==> src/rtl/sel_pkg.sv <==
// Shared types and helpers for the active-low one-hot select receiver.
// Combinational only; no state, no backpressure.
package sel_pkg;

    localparam int N_LINES_DEF       = 8;
    localparam int STABLE_CYCLES_DEF = 4;
    localparam int SEL_W_DEF         = $clog2(N_LINES_DEF);
    localparam int ENC_MAX           = 32;

    typedef logic [SEL_W_DEF-1:0] sel_idx_t;

    typedef enum logic [1:0] {
        IDLE,
        SETTLE,
        LOCKED,
        ERROR
    } sel_rx_state_t;

    typedef struct packed {
        logic [5:0] count_low;
        logic [4:0] index;
    } enc_t;

    // Callers pad unused upper lines with ones so they never count as selected.
    function automatic enc_t onehot_low_encode(input logic [ENC_MAX-1:0] lines);
        enc_t r;
        r.count_low = '0;
        r.index     = '0;
        for (int i = 0; i < ENC_MAX; i++) begin
            if (!lines[i]) begin
                r.count_low = r.count_low + 6'd1;
                r.index     = 5'(i);
            end
        end
        return r;
    endfunction

endpackage

==> src/rtl/sel_sync.sv <==
// Multi-bit flop-chain synchroniser; resets to all ones (nothing selected).
// Latency STAGES cycles; no backpressure.
module sel_sync #(
    parameter int WIDTH  = 8,
    parameter int STAGES = 2
) (
    input  logic             clk,
    input  logic             rst,
    input  logic [WIDTH-1:0] d,
    output logic [WIDTH-1:0] q
);

    logic [STAGES-1:0][WIDTH-1:0] stg;

    always_ff @(posedge clk or posedge rst) begin
        if (rst) begin
            stg <= '1;
        end else begin
            stg <= {stg[STAGES-2:0], d};
        end
    end

    assign q = stg[STAGES-1];

endmodule

==> src/rtl/sel_decode_rx.sv <==
// Receives the active-low one-hot select bus: sync, debounce, validate, encode, deliver.
// Latency SYNC_STAGES+STABLE_CYCLES+2 edges from first sample to sel_valid.
// sel_out/sel_valid hold while !sel_ready; one-deep pending slot keeps only the newest index.
module sel_decode_rx
    import sel_pkg::*;
#(
    parameter  int N_LINES       = N_LINES_DEF,
    localparam int SEL_W         = $clog2(N_LINES),
    parameter  int SYNC_STAGES   = 2,
    parameter  int STABLE_CYCLES = STABLE_CYCLES_DEF
) (
    input  logic               clk,
    input  logic               rst,
    input  logic [N_LINES-1:0] a_n,
    output logic [SEL_W-1:0]   sel_out,
    output logic               sel_valid,
    input  logic               sel_ready,
    output logic               err,
    input  logic               err_clr,
    output logic               idle
);

    localparam int CNT_W = (STABLE_CYCLES > 1) ? $clog2(STABLE_CYCLES) : 1;
    localparam logic [CNT_W-1:0] CNT_MAX = CNT_W'(STABLE_CYCLES - 1);

    logic [N_LINES-1:0] s;
    logic [N_LINES-1:0] s_prev;
    logic [CNT_W-1:0]   cnt;
    logic               chg;
    logic               stable;

    sel_sync #(
        .WIDTH  (N_LINES),
        .STAGES (SYNC_STAGES)
    ) u_sync (
        .clk (clk),
        .rst (rst),
        .d   (a_n),
        .q   (s)
    );

    assign chg = (s != s_prev);
    // The counter still holds the old pattern's count on a change cycle, so mask it.
    assign stable = !chg && (cnt == CNT_MAX);

    always_ff @(posedge clk or posedge rst) begin
        if (rst) begin
            s_prev <= '1;
            cnt    <= '0;
        end else begin
            s_prev <= s;
            if (chg) begin
                cnt <= '0;
            end else if (cnt != CNT_MAX) begin
                cnt <= cnt + CNT_W'(1);
            end
        end
    end

    logic [ENC_MAX-1:0] s_pad;
    enc_t               enc;
    logic               unused_enc;
    logic               is_zero;
    logic               is_one;
    logic [SEL_W-1:0]   cand;

    always_comb begin
        s_pad              = '1;
        s_pad[N_LINES-1:0] = s;
    end

    assign enc        = onehot_low_encode(s_pad);
    assign unused_enc = ^enc;
    assign is_zero    = (enc.count_low == 6'd0);
    assign is_one     = (enc.count_low == 6'd1);
    assign cand       = enc.index[SEL_W-1:0];

    sel_rx_state_t state;
    sel_rx_state_t state_nxt;

    always_ff @(posedge clk or posedge rst) begin
        if (rst) begin
            state <= IDLE;
        end else begin
            state <= state_nxt;
        end
    end

    always_comb begin
        state_nxt = state;
        case (state)
            IDLE: begin
                if (chg) state_nxt = SETTLE;
            end
            SETTLE: begin
                if (stable) begin
                    if (is_one)       state_nxt = LOCKED;
                    else if (is_zero) state_nxt = IDLE;
                    else              state_nxt = ERROR;
                end
            end
            LOCKED, ERROR: begin
                if (chg) state_nxt = SETTLE;
            end
            default: state_nxt = IDLE;
        endcase
    end

    always_ff @(posedge clk or posedge rst) begin
        if (rst) begin
            idle <= 1'b1;
            err  <= 1'b0;
        end else begin
            if (stable) idle <= is_zero;
            if (stable && !is_zero && !is_one) begin
                err <= 1'b1;
            end else if (err_clr) begin
                err <= 1'b0;
            end
        end
    end

    logic             pend_vld;
    logic [SEL_W-1:0] pend_idx;
    logic             last_vld;
    logic [SEL_W-1:0] last_idx;
    logic             lock_entry;
    logic             cand_new;
    logic             xfer;
    logic             out_free;
    logic             load_out;

    assign lock_entry = (state == SETTLE) && (state_nxt == LOCKED);
    assign cand_new   = lock_entry
                      && !(last_vld && (cand == last_idx))
                      && !(sel_valid && (cand == sel_out));
    assign xfer       = sel_valid && sel_ready;
    assign out_free   = !sel_valid || xfer;
    // A pending index equal to the one just transferred is stale and dropped.
    assign load_out   = out_free && pend_vld && !(xfer && (pend_idx == sel_out));

    always_ff @(posedge clk or posedge rst) begin
        if (rst) begin
            sel_out   <= '0;
            sel_valid <= 1'b0;
            pend_vld  <= 1'b0;
            pend_idx  <= '0;
            last_vld  <= 1'b0;
            last_idx  <= '0;
        end else begin
            if (xfer) begin
                last_vld <= 1'b1;
                last_idx <= sel_out;
            end
            if (load_out) begin
                sel_out   <= pend_idx;
                sel_valid <= 1'b1;
            end else if (xfer) begin
                sel_valid <= 1'b0;
            end
            if (cand_new) begin
                pend_vld <= 1'b1;
                pend_idx <= cand;
            end else if (lock_entry || (out_free && pend_vld)) begin
                pend_vld <= 1'b0;
            end
        end
    end

endmodule

==> config.mk <==
export PLATFORM = asap7
export DESIGN_NAME = sel_decode_rx
export DESIGN_NICKNAME = d
export VERILOG_FILES = /design/src/rtl/sel_pkg.sv /design/src/rtl/sel_sync.sv /design/src/rtl/sel_decode_rx.sv
export SDC_FILE = /design/constraint.sdc
export NUM_CORES = 1
export LEC_CHECK = 0
export BUFFER_PORTS_ARGS = -buffer_cell BUFx2_ASAP7_75t_R
export CORE_ASPECT_RATIO = 1.2
export CORE_UTILIZATION = 53
export CORNER = BC
export DETAILED_ROUTE_END_ITERATION = 10
export HOLD_SLACK_MARGIN = 8.0
export PLACE_DENSITY = 0.77
export SLEW_MARGIN = 40
export SYNTH_ARGS = -nofsm -noshare
export SYNTH_HDL_FRONTEND = slang
export SYNTH_SLANG_ARGS = --single-unit
export TNS_END_PERCENT = 5
==> constraint.sdc <==
# times in ps, capacitances in fF
create_clock -name clk -period 310 [get_ports clk]
set_input_delay 31 -clock clk [delete_from_list [all_inputs] [get_ports clk]]
set_output_delay 31 -clock clk [all_outputs]
set_load 1 [all_outputs]
== Word-level counts from Yosys, hierarchy flattened ==
Cells that the tools add are included.
Word-level totals
  register bits after elaboration: 42
  bits of input ports: 12
  output and inout port bits: 6
  logic and storage cells: 81
Cells by class
  $add $sub $neg: 8
  equality and inequality tests: 11
  mux-type cells: 21
  reductions and logical operators: 28
Operators with widths (number)
  $mux W11: 7
  $add A6 B1 Y6 const B: 7
  $logic_and A1 B1 Y1: 12
  $mux W2: 6
  $eq A3 B3 Y1: 3
  $eq A2 B2 Y1 const B: 4
  $ne A8 B8 Y1: 1
  $reduce_bool A2 Y1: 4
  $logic_not A1 Y1: 7
  $eq A6 B1 Y1 const B: 1
  $logic_not A6 Y1: 1
  $mux W1: 6
  $mux W6: 1
  $pmux W2 S2: 1
  $reduce_or A3 Y1: 1
  $add A2 B1 Y2 const B: 1
  $eq A2 B1 Y1 const B: 1
  $logic_not A2 Y1: 1
  $logic_or A1 B1 Y1: 2
  $ne A2 B2 Y1 const B: 1

== Depth between registers and ports, before layout ==
Gate-level depths: netlist of run 1.
  depth after elaboration: 25
  gate-level depth with buffers: 11
  depth with buffers taken out: 11

== Cells and area by module ==
Synthesis of run 1 repeated with hierarchy kept, for this count alone.
Unflattened totals
  cell total of the unflattened synthesis: 181
  area total of the unflattened synthesis: 30.268 um2
Modules (own cells, without submodules)
  sel_decode_rx: instances 1, cells an instance 139, area each 22.337 um2, seq. area each 9.856 um2
  sel_sync: instances 1, cells an instance 42, area each 7.932 um2, seq. area each 6.065 um2

== Least setup slack after synthesis of run 1 ==
OpenSTA, ideal clock, no wires.
  kind: reg2reg
  start: reg u_sync.stg, in the netlist u_sync.q[2]
  end: reg pend_idx[0]
  setup time: 14.7 ps
  arrival time: 336.6 ps
  data required time: 295.3 ps
  path slack: -41.2 ps
  cell stages (with the launch flop): 12
  path buffers: 0
  period minus slack after synthesis: 351.2 ps
  cell sequence: DFFASRHQNx1 > XNOR2x2 > XNOR2x2 > FAx1 > NOR2x1 > FAx1 > NAND2x1 > NOR3x1 > OR4x1 > OR4x1 > AOI221x1 > OA22x2
On the way
  cells in the longest elaborated chain, start to end: 20
  elaborated cells on any way between the ends: 31
  classes of those cells: 5 x add/sub; 5 x eq/ne; 11 x mux; 10 x reduce/logical
RTL lines
  start: declaration: RTL line sel_sync.sv:13  | logic [STAGES-1:0][WIDTH-1:0] stg;
  start signal: assignment: RTL line sel_sync.sv:19  | stg <= {stg[STAGES-2:0], d};
  $mux W11: RTL line sel_pkg.sv:30  | if (!lines[i]) begin
  $add A6 B1 Y6: RTL line sel_pkg.sv:31  | r.count_low = r.count_low + 6'd1;
  $mux W11: RTL line sel_pkg.sv:30
  $add A6 B1 Y6: RTL line sel_pkg.sv:31
  $mux W11: RTL line sel_pkg.sv:30
  $add A6 B1 Y6: RTL line sel_pkg.sv:31
  $mux W11: RTL line sel_pkg.sv:30
  $add A6 B1 Y6: RTL line sel_pkg.sv:31
  (+4 left out)
  $mux W2: RTL line sel_decode_rx.sv:98  | else if (is_zero) state_nxt = IDLE;
  $mux W2: RTL line sel_decode_rx.sv:97  | if (is_one) state_nxt = LOCKED;
  $mux W2: RTL line sel_decode_rx.sv:96  | if (stable) begin
  $pmux W2 S2: RTL line sel_decode_rx.sv:91  | case (state)
  $eq A2 B2 Y1: RTL line sel_decode_rx.sv:133  | assign lock_entry = (state == SETTLE) && (state_nxt == LOCKED);
  $logic_and A1 B1 Y1: RTL line sel_decode_rx.sv:133
  $logic_and A1 B1 Y1: RTL line sel_decode_rx.sv:135  | && !(last_vld && (cand == last_idx))
  $logic_and A1 B1 Y1: RTL line sel_decode_rx.sv:136  | && !(sel_valid && (cand == sel_out));
  end signal: assignment: RTL line sel_decode_rx.sv:163  | pend_idx <= cand;
  end: declaration: RTL line sel_decode_rx.sv:124  | logic [SEL_W-1:0] pend_idx;
Parallel ways exist; a longest one is shown, timed or not.
A chain may end at the register's enable or synchronous reset.

== Worst setup path after layout of run 1 ==
  start: reg u_sync.stg, in the netlist u_sync.q[2]
  end: reg pend_idx[1]
The elaborated chain is that of the path after synthesis.

==> impl_metrics.py, run 1 <==
metrics = {
    "floorplanning": {
        "start_util_pct": 55.8,
        "die_h_um": 9.87,
        "die_w_um": 8.56,
        "dieArea_um2": 84.4,
        "rows": 28,
        "core_um2": 49.0,
        "ios": 18,
    },
    "cells_and_area": {
        "final_nets": 278,
        "fillers": 235,
        "areaGrowthSynthToFinish_pct": 30.7,
        "fin_cells": 321,
        "drive_above_1_share_pct": 40.0,
        "final_util_pct": 73.0,
        "regArea_um2": 15.9,
        "design_area_um2": 35.8,
        "diodes": 0,
        "multi_input_area_um2": 9.86,
    },
    "setup_path": {
        "r2r_setup_slack_ps": -29,
        "cp-start-kind": "flip-flop",
        "cp_slowest_stage_delay_ps": 48,
        "cp.required_ps": 339,
        "r2r-end": "pend_idx[1]",
        "ff2ff_path_depth": 12,
        "cp-endpoint": "pend_idx[1]",
        "path_class": "flip-flop to flip-flop",
        "cp-startpoint": "u_sync.q[2]",
        "crit_fanout": 4,
        "r2r-start": "u_sync.q[2]",
        "crit_arrival_ps": 368,
        "endpoint_kind": "flip-flop",
        "critPathSlowestCell": "DFFASRHQNx1",
        "worstPathCellList": "XNOR2x2 > XNOR2x2 > FAx1 > BUFx3 > NOR2x2 > FAx1 > NAND2x1 > NOR3x1 > OR4x1 > OR4x1 > AOI221x1 > OA22x2",
    },
    "sta": {
        "setup_viol": 4,
        "worst_pin_slew_ps": 117,
        "post-route-period-util_pct": 109,
        "fin_skew_ps": 3.77,
        "whs_ps": 9.77,
        "fin_ws_ps": -29.0,
        "slew_headroom_pct": 63.4,
        "hold_viol_final": 0,
        "rsz0062_at_grt": "true",
        "timing.fmax_mhz": 2950,
        "slew_viol_final": 0,
        "period_needed_ps": 339,
    },
    "placement": {
        "port_buffers": 17,
        "gp_congestion": 0.490,
        "placed_cells": 285,
        "dpl.hpwl_um": 301,
        "dpl_cell_area_um2": 33.0,
    },
    "clock_network": {
        "clkSlewWorstSetupHoldPaths_ps": 30,
        "cts_tree": "done",
        "htree_levels": 2,
        "clock_sinks": 42,
        "clk_latency_ps": 41,
        "cts.path.max_buffers": 2,
        "cts_buffers": 5,
        "root_buffer": "BUFx2",
    },
    "grt": {
        "grt_pass1_wl_um": 691,
        "grt_max_degree": 43,
        "track_usage_pct": 6.36,
        "grt_overflow": 0,
        "first_global_vias": 1599,
    },
    "drt": {
        "postRouteAntennaNets": 0,
        "routed_wl_um": 417,
        "route.detailed.drc": 0,
        "post_drt_via_cell_ratio": 5.46,
        "first_iter_violations": 40,
        "wl_per_cell_um": 1.30,
        "vias": 1752,
        "drtPass1Iterations": 2,
    },
    "run_status": {
        "violations": "setup timing",
        "status": "finished, violations left",
    },
    "power_and_ir_drop": {
        "p_int_uw": 232,
        "powerDensity_mw_per_mm2": 9680,
        "power_frac_clock_pct": 28.9,
        "p_sw_share_pct": 33.1,
        "switching_power_uw": 114,
        "pwr-share-comb_pct": 23.9,
        "seq_power_share_pct": 47.2,
        "fin_total_pwr_uw": 346,
        "p_leak_uw": 0.0167,
        "max-vdd-ir-drop_v": 0.00207,
    },
    "logic_synthesis": {
        "synth_seq_area_share_pct": 58.2,
        "syn_area_per_cell_um2": 0.172,
        "synth-seq-cells": 42,
        "ys_types": 25,
        "synth_cells": 159,
        "yosysWarningCount": 1,
        "synth_area_um2": 27.4,
    },
    "flow_run": {
        "cap_violations": 0,
    },
    "min_path": {
        "worstHoldPathType": "input port to flip-flop",
    },
}
[synth_stat cells]
cell / instances / area, µm²
AND3x1: 3 / 0.262
AO22x1: 1 / 0.131
NOR3x1: 1 / 0.160
OR5x1: 1 / 0.117
XNOR2x2: 7 / 1.12
OAI22x1: 1 / 0.146
AOI21x1: 3 / 0.350
BUFx6f: 1 / 0.146
TIEHIx1: 1 / 0.0437
NOR2x1: 5 / 0.437
XOR2x2: 13 / 2.08
OA21x2: 8 / 0.816
AO21x1: 5 / 0.437
AOI221x1: 1 / 0.204
OR3x2: 1 / 0.102
INVx1: 33 / 1.44
NAND2x1: 7 / 0.612
OR4x1: 7 / 0.714
OR2x2: 4 / 0.350
DFFASRHQNx1: 42 / 15.9
OA211x2: 1 / 0.117
OR3x1: 6 / 0.525
FAx1: 2 / 0.408
MAJx2: 2 / 0.262
OA22x2: 3 / 0.437
[worst min-delay path by stage]
stage                   from            end  slack (ps)  cells past startpoint
2_1_floorplan         a_n[0]  u_sync.stg[0]          21                      0
3_3_place_gp   u_sync.stg[7]    u_sync.q[7]          31                      1
3_5_place_dp   u_sync.stg[4]    u_sync.q[4]          31                      1
4_1_cts               a_n[6]  u_sync.stg[6]           8                      3
5_1_grt               a_n[5]  u_sync.stg[5]           8                      3
6_report              a_n[5]  u_sync.stg[5]          10                      3
[cell usage in the layout, fill, tap and decap left out, types with 7 or more instances in the layout]
cell	netlist	final
BUFx2	0	48
DFFASRHQNx1	42	42
INVx1	33	33
TIEHIx1	1	42
XOR2x2	13	13
OA21x2	8	8
NAND2x1	7	7
XNOR2x2	7	7
OR4x1	7	7
BUFx3	0	15
[critical path, delay by kind of cell, from the launching register on]
family,cells,cell delay (ps)
AND/OR/NAND/NOR,5,99
AO/OA/AOI/OAI,2,43
XOR/XNOR,2,51
flip-flops,1,48
adder cells (fa/ha/maj),2,64
buffers and inverters,1,20
[power groups by stage]
stage / sequential (µW) / combinational [µW] / clock [µW]
2_1_floorplan: 169 / 53.0 / 0
3_3_place_gp: 168 / 70.7 / 0
3_5_place_dp: 168 / 71.5 / 0
4_1_cts: 163 / 80.1 / 100
5_1_grt: 164 / 86.1 / 106
6_report: 163 / 82.6 / 99.9
[repair_timing]
action,4_1_cts,5_1_grt
endpoints found under the hold margin,10,7
pin swaps,10,8
setup endpoints to repair,4,4
hold buffers,19,7
setup buffers,2,0
gates resized for setup,1,0
[metal layers]
| layer | global-route usage [%] | vias to the layer above | wire (µm) |
|---|---|---|---|
| M1 | - | 666 | - |
| M2 | 12.6 | 979 | 143 |
| M3 | 13.9 | 91 | 232 |
| M4 | 2.32 | 16 | 30 |
| M5 | 2.11 | 0 | 10 |
| M6 | 0 | 0 | 0 |
| M7 | 0 | - | 0 |
[kinds of logic after synthesis]
logic type / share of synthesized area [%]
AO/OA/AOI/OAI: 9.65
XOR/XNOR: 11.7
adder cells (fa/ha/maj): 2.45
buffers and inverters: 5.81
flip-flops: 58.2
other: 0.160
AND/OR/NAND/NOR: 12.0
[final cells by class]
| cell class | count | area share, % |
|---|---|---|
| Tie cell | 42 | 5.14 |
| Multi-Input combinational cell | 82 | 27.6 |
| Clock buffer | 5 | 1.02 |
| Inverter | 33 | 4.04 |
| Clock inverter | 3 | 0.693 |
| Tap cell | 56 | 4.57 |
| Timing Repair Buffer | 58 | 12.4 |
| Sequential cell | 42 | 44.5 |
[registers in the layout, summed over array words and instances, names as in the netlist]
signal	cells
u_sync.q	8
cnt	2
pend_vld	1
idle	1
err	1
sel_valid	1
s_prev	8
state	2
last_idx	3
sel_out	3
pend_idx	3
u_sync.stg	8
last_vld	1
[metrics by stage]
step / worst slack (ps) / setup TNS (ps)
5_1_grt: -42.2 / -166
6_report: -29.0 / -113
3_3_place_gp: -25.4 / -100
4_1_cts: -27.9 / -108
3_5_place_dp: -33.5 / -132
2_1_floorplan: -41.2 / -163
Power figures use the tool's default switching activity.
==> inputs of run 2 (changes only) <==
--- a/config.mk
+++ b/config.mk
@@ -5,13 +5,14 @@
 export SDC_FILE = /design/constraint.sdc
 export NUM_CORES = 1
 export LEC_CHECK = 0
+export ABC_AREA = 1
 export BUFFER_PORTS_ARGS = -buffer_cell BUFx2_ASAP7_75t_R
 export CORE_ASPECT_RATIO = 1.2
-export CORE_UTILIZATION = 53
+export CORE_UTILIZATION = 45
 export CORNER = BC
 export DETAILED_ROUTE_END_ITERATION = 10
 export HOLD_SLACK_MARGIN = 8.0
-export PLACE_DENSITY = 0.77
+export PLACE_DENSITY = 0.67
 export SLEW_MARGIN = 40
 export SYNTH_ARGS = -nofsm -noshare
 export SYNTH_HDL_FRONTEND = slang
==> run 2 against run 1 <==
Net effect: the flow still finishes with violations (setup timing); critical path type unchanged; clock-buffer cell count unchanged; synthesized cell count increased by 23%; area after synthesis increased by 15%; non-clock buffer count decreased by 6; routed wire length up 5.8%; sequential power is 2% higher; largest cell class unchanged; clock power increased by 14%.
==> impl_metrics.py, run 2 <==
metrics = {
    "placement": {
        "gp_congestion": 0.530,
        "dpl_worst_slack_ps": -8.35,
        "placed_cells": 325,
        "port_buffers": 17,
        "dpl.hpwl_um": 326,
    },
    "grt": {
        "grt_pass1_wl_um": 780,
        "first_global_vias": 1843,
        "track_usage_pct": 5.76,
        "grt_max_degree": 43,
        "grt_overflow": 0,
    },
    "floorplanning": {
        "ios": 18,
        "rows": 33,
        "die_w_um": 9.63,
        "start_util_pct": 46.6,
        "dieArea_um2": 107,
        "die_h_um": 11.2,
        "core_um2": 67.4,
    },
    "setup_path": {
        "cp_top_family": "simple AND/OR/NAND/NOR gates",
        "cp.depth": 12,
        "cp-startpoint": "u_sync.q[1]",
        "r2r_setup_slack_ps": -17,
        "r2r-end": "pend_vld",
        "cp-start-kind": "flip-flop",
        "path_buf_inv": 0,
        "critPathSlowestCell": "DFFASRHQNx1",
        "cp_slowest_stage_delay_ps": 50,
        "endpoint_kind": "flip-flop",
        "crit_fanout": 4,
        "path_class": "flip-flop to flip-flop",
        "worstPathCellList": "XOR2x2 > XOR2x2 > FAx1 > NOR2x1 > FAx1 > AND2x2 > AND3x1 > AND2x2 > NOR3x1 > OAI21x1 > NAND2x1 > OAI21x1",
        "r2r-start": "u_sync.q[1]",
        "ff2ff_path_depth": 12,
        "crit_arrival_ps": 355,
        "cp.required_ps": 338,
    },
    "logic_synthesis": {
        "synth-async-reset-ratio_pct": 100,
        "synth-seq-cells": 42,
        "syn_area_per_cell_um2": 0.160,
        "synth_cells": 196,
        "ys_types": 26,
        "yosys.area.top_type": "DFFASRHQNx1",
        "synth_common_cells": "DFFASRHQNx1 (42), INVx1 (34), NOR2x1 (22)",
        "yosysTopAreaCellShare_pct": 50.7,
        "synthTopCellsByArea": "DFFASRHQNx1 (51%), NOR2x1 (6.1%), XNOR2x2 (5.6%)",
        "synth_seq_area_share_pct": 50.7,
        "synth_area_um2": 31.4,
        "synth_top_flop_cell": "DFFASRHQNx1",
        "yosysWarningCount": 1,
        "yosysMostFrequentCell": "DFFASRHQNx1",
    },
    "sta": {
        "period_needed_ps": 327,
        "finalSetupTns_ps": -62.3,
        "setup_viol": 4,
        "slew_viol_final": 0,
        "post-route-period-util_pct": 105,
        "rsz0062_at_grt": "true",
        "fin_skew_ps": 5.21,
        "hold_viol_final": 0,
        "fin_ws_ps": -16.5,
        "worst_pin_slew_ps": 66.7,
        "timing.fmax_mhz": 3060,
        "whs_ps": 11.6,
        "slew_headroom_pct": 79.2,
    },
    "power_and_ir_drop": {
        "p_leak_uw": 0.0189,
        "powerDensity_mw_per_mm2": 9500,
        "max-vdd-ir-drop_v": 0.00267,
    },
    "cells_and_area": {
        "diodes": 0,
        "final_nets": 308,
        "final_util_pct": 58.9,
        "final_cell_mix": "BUFx2 (50), DFFASRHQNx1 (42), TIEHIx1 (42), INVx1 (34), NOR2x1 (22)",
        "areaGrowthSynthToFinish_pct": 26.4,
        "fin_cells": 361,
        "layout_commonest_cell": "BUFx2",
        "drive_above_1_share_pct": 32.2,
    },
    "clock_network": {
        "htree_levels": 2,
        "clkSlewWorstSetupHoldPaths_ps": 36,
        "clock_sinks": 42,
        "post_cts_resize_count": 0,
        "root_buffer": "BUFx2",
        "cts.path.max_buffers": 2,
        "cts_tree": "done",
        "cts_buffers": 5,
        "clk_latency_ps": 43,
    },
    "min_path": {
        "min_delay_path_depth": 4,
        "hold_path_startpoint": "err_clr",
        "worstHoldPathType": "input port to flip-flop",
        "hold_end": "err",
    },
    "drt": {
        "drtPass1Iterations": 3,
        "first_iter_violations": 8,
        "route.detailed.drc": 0,
        "postRouteAntennaNets": 0,
        "m4WireLength_um": 30,
        "top_layer": "M5",
        "wl_per_cell_um": 1.22,
        "routed_wl_um": 441,
        "post_drt_via_cell_ratio": 5.04,
        "m2_length_um": 161,
        "vias": 1819,
        "wl_m3_um": 237,
    },
    "flow_run": {
        "cap_violations": 0,
    },
    "run_status": {
        "violations": "setup timing",
        "status": "finished, violations left",
    },
}
run 2: cell types whose count changed after synthesis, sizes merged, moves of 5 or more:
cell	before	now
AO21	5	14
NAND2	7	17
NAND3	0	5
NOR2	5	24
OA21	8	1
OAI21	0	8
OR3	7	0
OR4	7	0
run 2: how the worst max path moves through the flow:
stage,endpoint,slack (ps)
finish,pend_vld,-17
global route,pend_vld,-27
CTS,pend_idx[1],-15
detailed placement,pend_idx[1],-8
global placement,pend_idx[0],-4
floorplan,pend_idx[0],-14
run 2: repair_timing:
item / CTS / global route
setup endpoints to repair: 4 / 4
hold buffers: 28 / 0
setup buffers: 0 / 0
pin swaps: 1 / 2
cloned: 0 / 0
endpoints found under the hold margin: 19 / 0
run 2: layout make-up:
cell class / count / area [µm²]
multi-input combinational: 114 / 13.5
tie: 42 / 1.84
tap: 66 / 1.92
clock buffer: 5 / 0.365
fill: 333 / 27.7
timing repair buffer: 52 / 3.95
clock inverter: 3 / 0.554
sequential: 42 / 15.9
inverter: 37 / 1.68
run 2: metrics by stage:
step	cell area [µm²]	total power (µW)
finish	39.7	377
global route	39.7	389
CTS	39.7	379
detailed placement	36.7	260
global placement	36.7	259
floorplan	33.2	246
run 2: logic make-up (layout without fill, tap and decap cells):
kind of cell	after synthesis	after routing	synth area share (%)
AND/OR/NAND/NOR	53	53	16.9
flip-flops	42	42	50.7
buffers and inverters	39	97	6.27
AO/OA/AOI/OAI	32	32	10.8
XOR/XNOR	26	26	13.5
adder cells (fa/ha/maj)	3	3	1.72
other	1	42	0.139
run 2: worst register-to-register path: cells and delay by family, from the launching register on:
family	cells	stage delay, ps
adders and majority gates	2	72
AOI/OAI and AO/OA	2	31
and+or+nand+nor	6	106
xor gates and xnor gates	2	53
DFF	1	50
run 2: per-layer routing:
metal,GRT usage (%),up-vias
M1,-,737
M7,0,-
M5,1.89,0
M2,11.5,1017
M3,12.5,55
M6,0,0
M4,2.16,10
run 2: power by group:
part           total, µW  switching (µW)  internal [µW]
registers            167            10.6            156
clock network        114            81.2           32.6
logic               96.3            47.0           49.3
==> inputs of run 3 (changes only) <==
--- a/config.mk
+++ b/config.mk
@@ -7,7 +7,7 @@
 export LEC_CHECK = 0
 export ABC_AREA = 1
 export BUFFER_PORTS_ARGS = -buffer_cell BUFx2_ASAP7_75t_R
-export CORE_ASPECT_RATIO = 1.2
+export CORE_ASPECT_RATIO = 1.5
 export CORE_UTILIZATION = 45
 export CORNER = BC
 export DETAILED_ROUTE_END_ITERATION = 10
==> run 3 against run 2 <==
Net effect: the run still ends with setup timing unresolved; setup slack better by 1.2 ps; sequential power hardly changed; clock-buffer cell count stayed put; non-clock buffer count is 2 lower; critical path type unchanged; highest routed layer unchanged.
==> impl_metrics.py, run 3 (synthesis results as in run 2) <==
metrics = {
    "floorplanning": {
        "die_w_um": 8.82,
        "start_util_pct": 46.6,
        "die_h_um": 12.2,
        "rows": 37,
        "core_um2": 67.4,
        "ios": 18,
        "dieArea_um2": 108,
    },
    "cells_and_area": {
        "areaGrowthSynthToFinish_pct": 25.8,
        "drive_above_1_share_pct": 31.7,
        "regArea_um2": 15.9,
        "final_nets": 306,
        "fin_cells": 367,
        "final_cell_mix": "BUFx2 (47), DFFASRHQNx1 (42), TIEHIx1 (42), INVx1 (34), NOR2x1 (22)",
        "fillers": 344,
        "diodes": 0,
        "multi_input_area_um2": 13.5,
        "layout_commonest_cell": "BUFx2",
        "final_util_pct": 58.6,
    },
    "setup_path": {
        "crit_fanout": 4,
        "crit_arrival_ps": 353,
        "path_class": "flip-flop to flip-flop",
        "cp.required_ps": 337,
        "endpoint_kind": "flip-flop",
        "cp-start-kind": "flip-flop",
    },
    "drt": {
        "route.detailed.drc": 0,
        "m2_length_um": 147,
        "m4WireLength_um": 21,
        "wl_m3_um": 242,
        "routed_wl_um": 421,
        "vias": 1770,
        "postRouteAntennaNets": 0,
        "first_iter_violations": 29,
        "drtPass1Iterations": 3,
        "post_drt_via_cell_ratio": 4.82,
        "wl_per_cell_um": 1.15,
    },
    "grt": {
        "m2_usage_pct": 10.1,
        "grt_max_degree": 43,
        "grt.m3_usage_pct": 12.2,
        "top_usage_layer": "M3",
        "track_usage_pct": 5.39,
        "grt_pass1_wl_um": 735,
        "first_global_vias": 1696,
        "grt_overflow": 0,
        "m4_usage_pct": 2.00,
    },
    "run_status": {
        "status": "finished, violations left",
        "violations": "setup timing",
    },
    "sta": {
        "timing.fmax_mhz": 3070,
        "hold_viol_final": 0,
        "post-route-period-util_pct": 105,
        "slew_headroom_pct": 78.8,
        "slew_viol_final": 0,
        "rsz0062_at_grt": "true",
        "fin_skew_ps": 3.92,
        "fin_ws_ps": -15.3,
        "setup_viol": 4,
        "period_needed_ps": 325,
        "worst_pin_slew_ps": 68.0,
    },
    "clock_network": {
        "root_buffer": "BUFx2",
        "cts_buffers": 5,
        "clk_latency_ps": 41,
        "cts.path.max_buffers": 2,
        "clock_sinks": 42,
        "htree_levels": 2,
        "clkSlewWorstSetupHoldPaths_ps": 31,
        "cts_tree": "done",
    },
    "placement": {
        "placed_cells": 333,
        "port_buffers": 17,
        "dpl.hpwl_um": 320,
        "gp_congestion": 0.520,
    },
    "power_and_ir_drop": {
        "p_leak_uw": 0.0187,
        "max-vdd-ir-drop_v": 0.00235,
        "powerDensity_mw_per_mm2": 9240,
        "fin_total_pwr_uw": 365,
    },
    "min_path": {
        "worstHoldPathType": "input port to flip-flop",
    },
    "flow_run": {
        "cap_violations": 0,
    },
}
==> run 3: cell count changes in the layout (fill, tap and decap cells not counted) <==
cell	delta
BUFx3	+1
INVx3	+2
BUFx2	-3
INVx5	-1
CKINVDCx6p67	-1
==> run 3: layout make-up <==
cell class	count	share of cell area [%]
clock inverters	3	0.628
well taps	74	5.46
flip-flops and latches	42	40.3
repair buffers	50	9.67
clock buffers	5	0.923
multi-input cells	114	34.1
tie cells	42	4.65
inverters	37	4.25
==> run 3: repair_timing <==
item / in CTS / in global routing
resized for setup: 0 / 0
setup endpoints to repair: 4 / 4
hold buffers: 19 / 6
setup buffers: 0 / 1
endpoints found under the hold margin: 11 / 6
pin swaps: 1 / 2
==> run 3: through the flow <==
step                worst slack [ps]  TNS, ps  cell area, µm²  hold slack [ps]
floorplan                      -14.3    -56.3            33.2             21.0
global placement               -3.29    -12.9            37.0             30.9
detailed placement             -8.53    -32.0            37.0             31.1
CTS                            -13.4    -51.3            39.0             8.44
global route                   -28.8     -111            39.5             8.02
finish                         -15.3    -57.0            39.5             9.98
==> run 3: path summary, 6_finish.rpt <==
path / to / slack, ps / from / cells after the start
min in group asynchronous: u_sync.q[0] / 12 / rst / 3
max in group asynchronous: idle / 259 / rst / 3
hold reg to reg: u_sync.q[4] / 29 / u_sync.stg[4] / 1
setup reg to reg: pend_idx[0] / -15 / u_sync.q[1] / 12
hold / removal: u_sync.stg[2] / 10 / a_n[2] / 3
setup / recovery: pend_idx[0] / -15 / u_sync.q[1] / 12
==> run 3: worst max-delay path: stages (launching register included) <==
cell and delay [ps]:
DFFASRHQNx1 49, XOR2x2 28, XOR2x2 25, FAx1 44, NOR2x1 18, FAx1 27, AND2x2 18, AND3x1 22
AND2x2 20, NOR3x1 16, OAI21x1 22, OAI21x1 11, NAND2x1 10
==> run 3: per-layer routing <==
layer	up-vias	part of all wire, %
M7	-	0
M6	0	0
M3	36	57
M1	731	-
M5	0	2.4
M2	991	35
M4	12	5.0
==> run 3: where the power goes <==
group / leakage (µW) / internal, µW / switching [µW]
Combinational: 0.0136 / 50.2 / 46.7
Sequential: 0.00473 / 156 / 10.3
Clock: 0.000397 / 28.7 / 72.7
Total: 0.0187 / 235 / 130
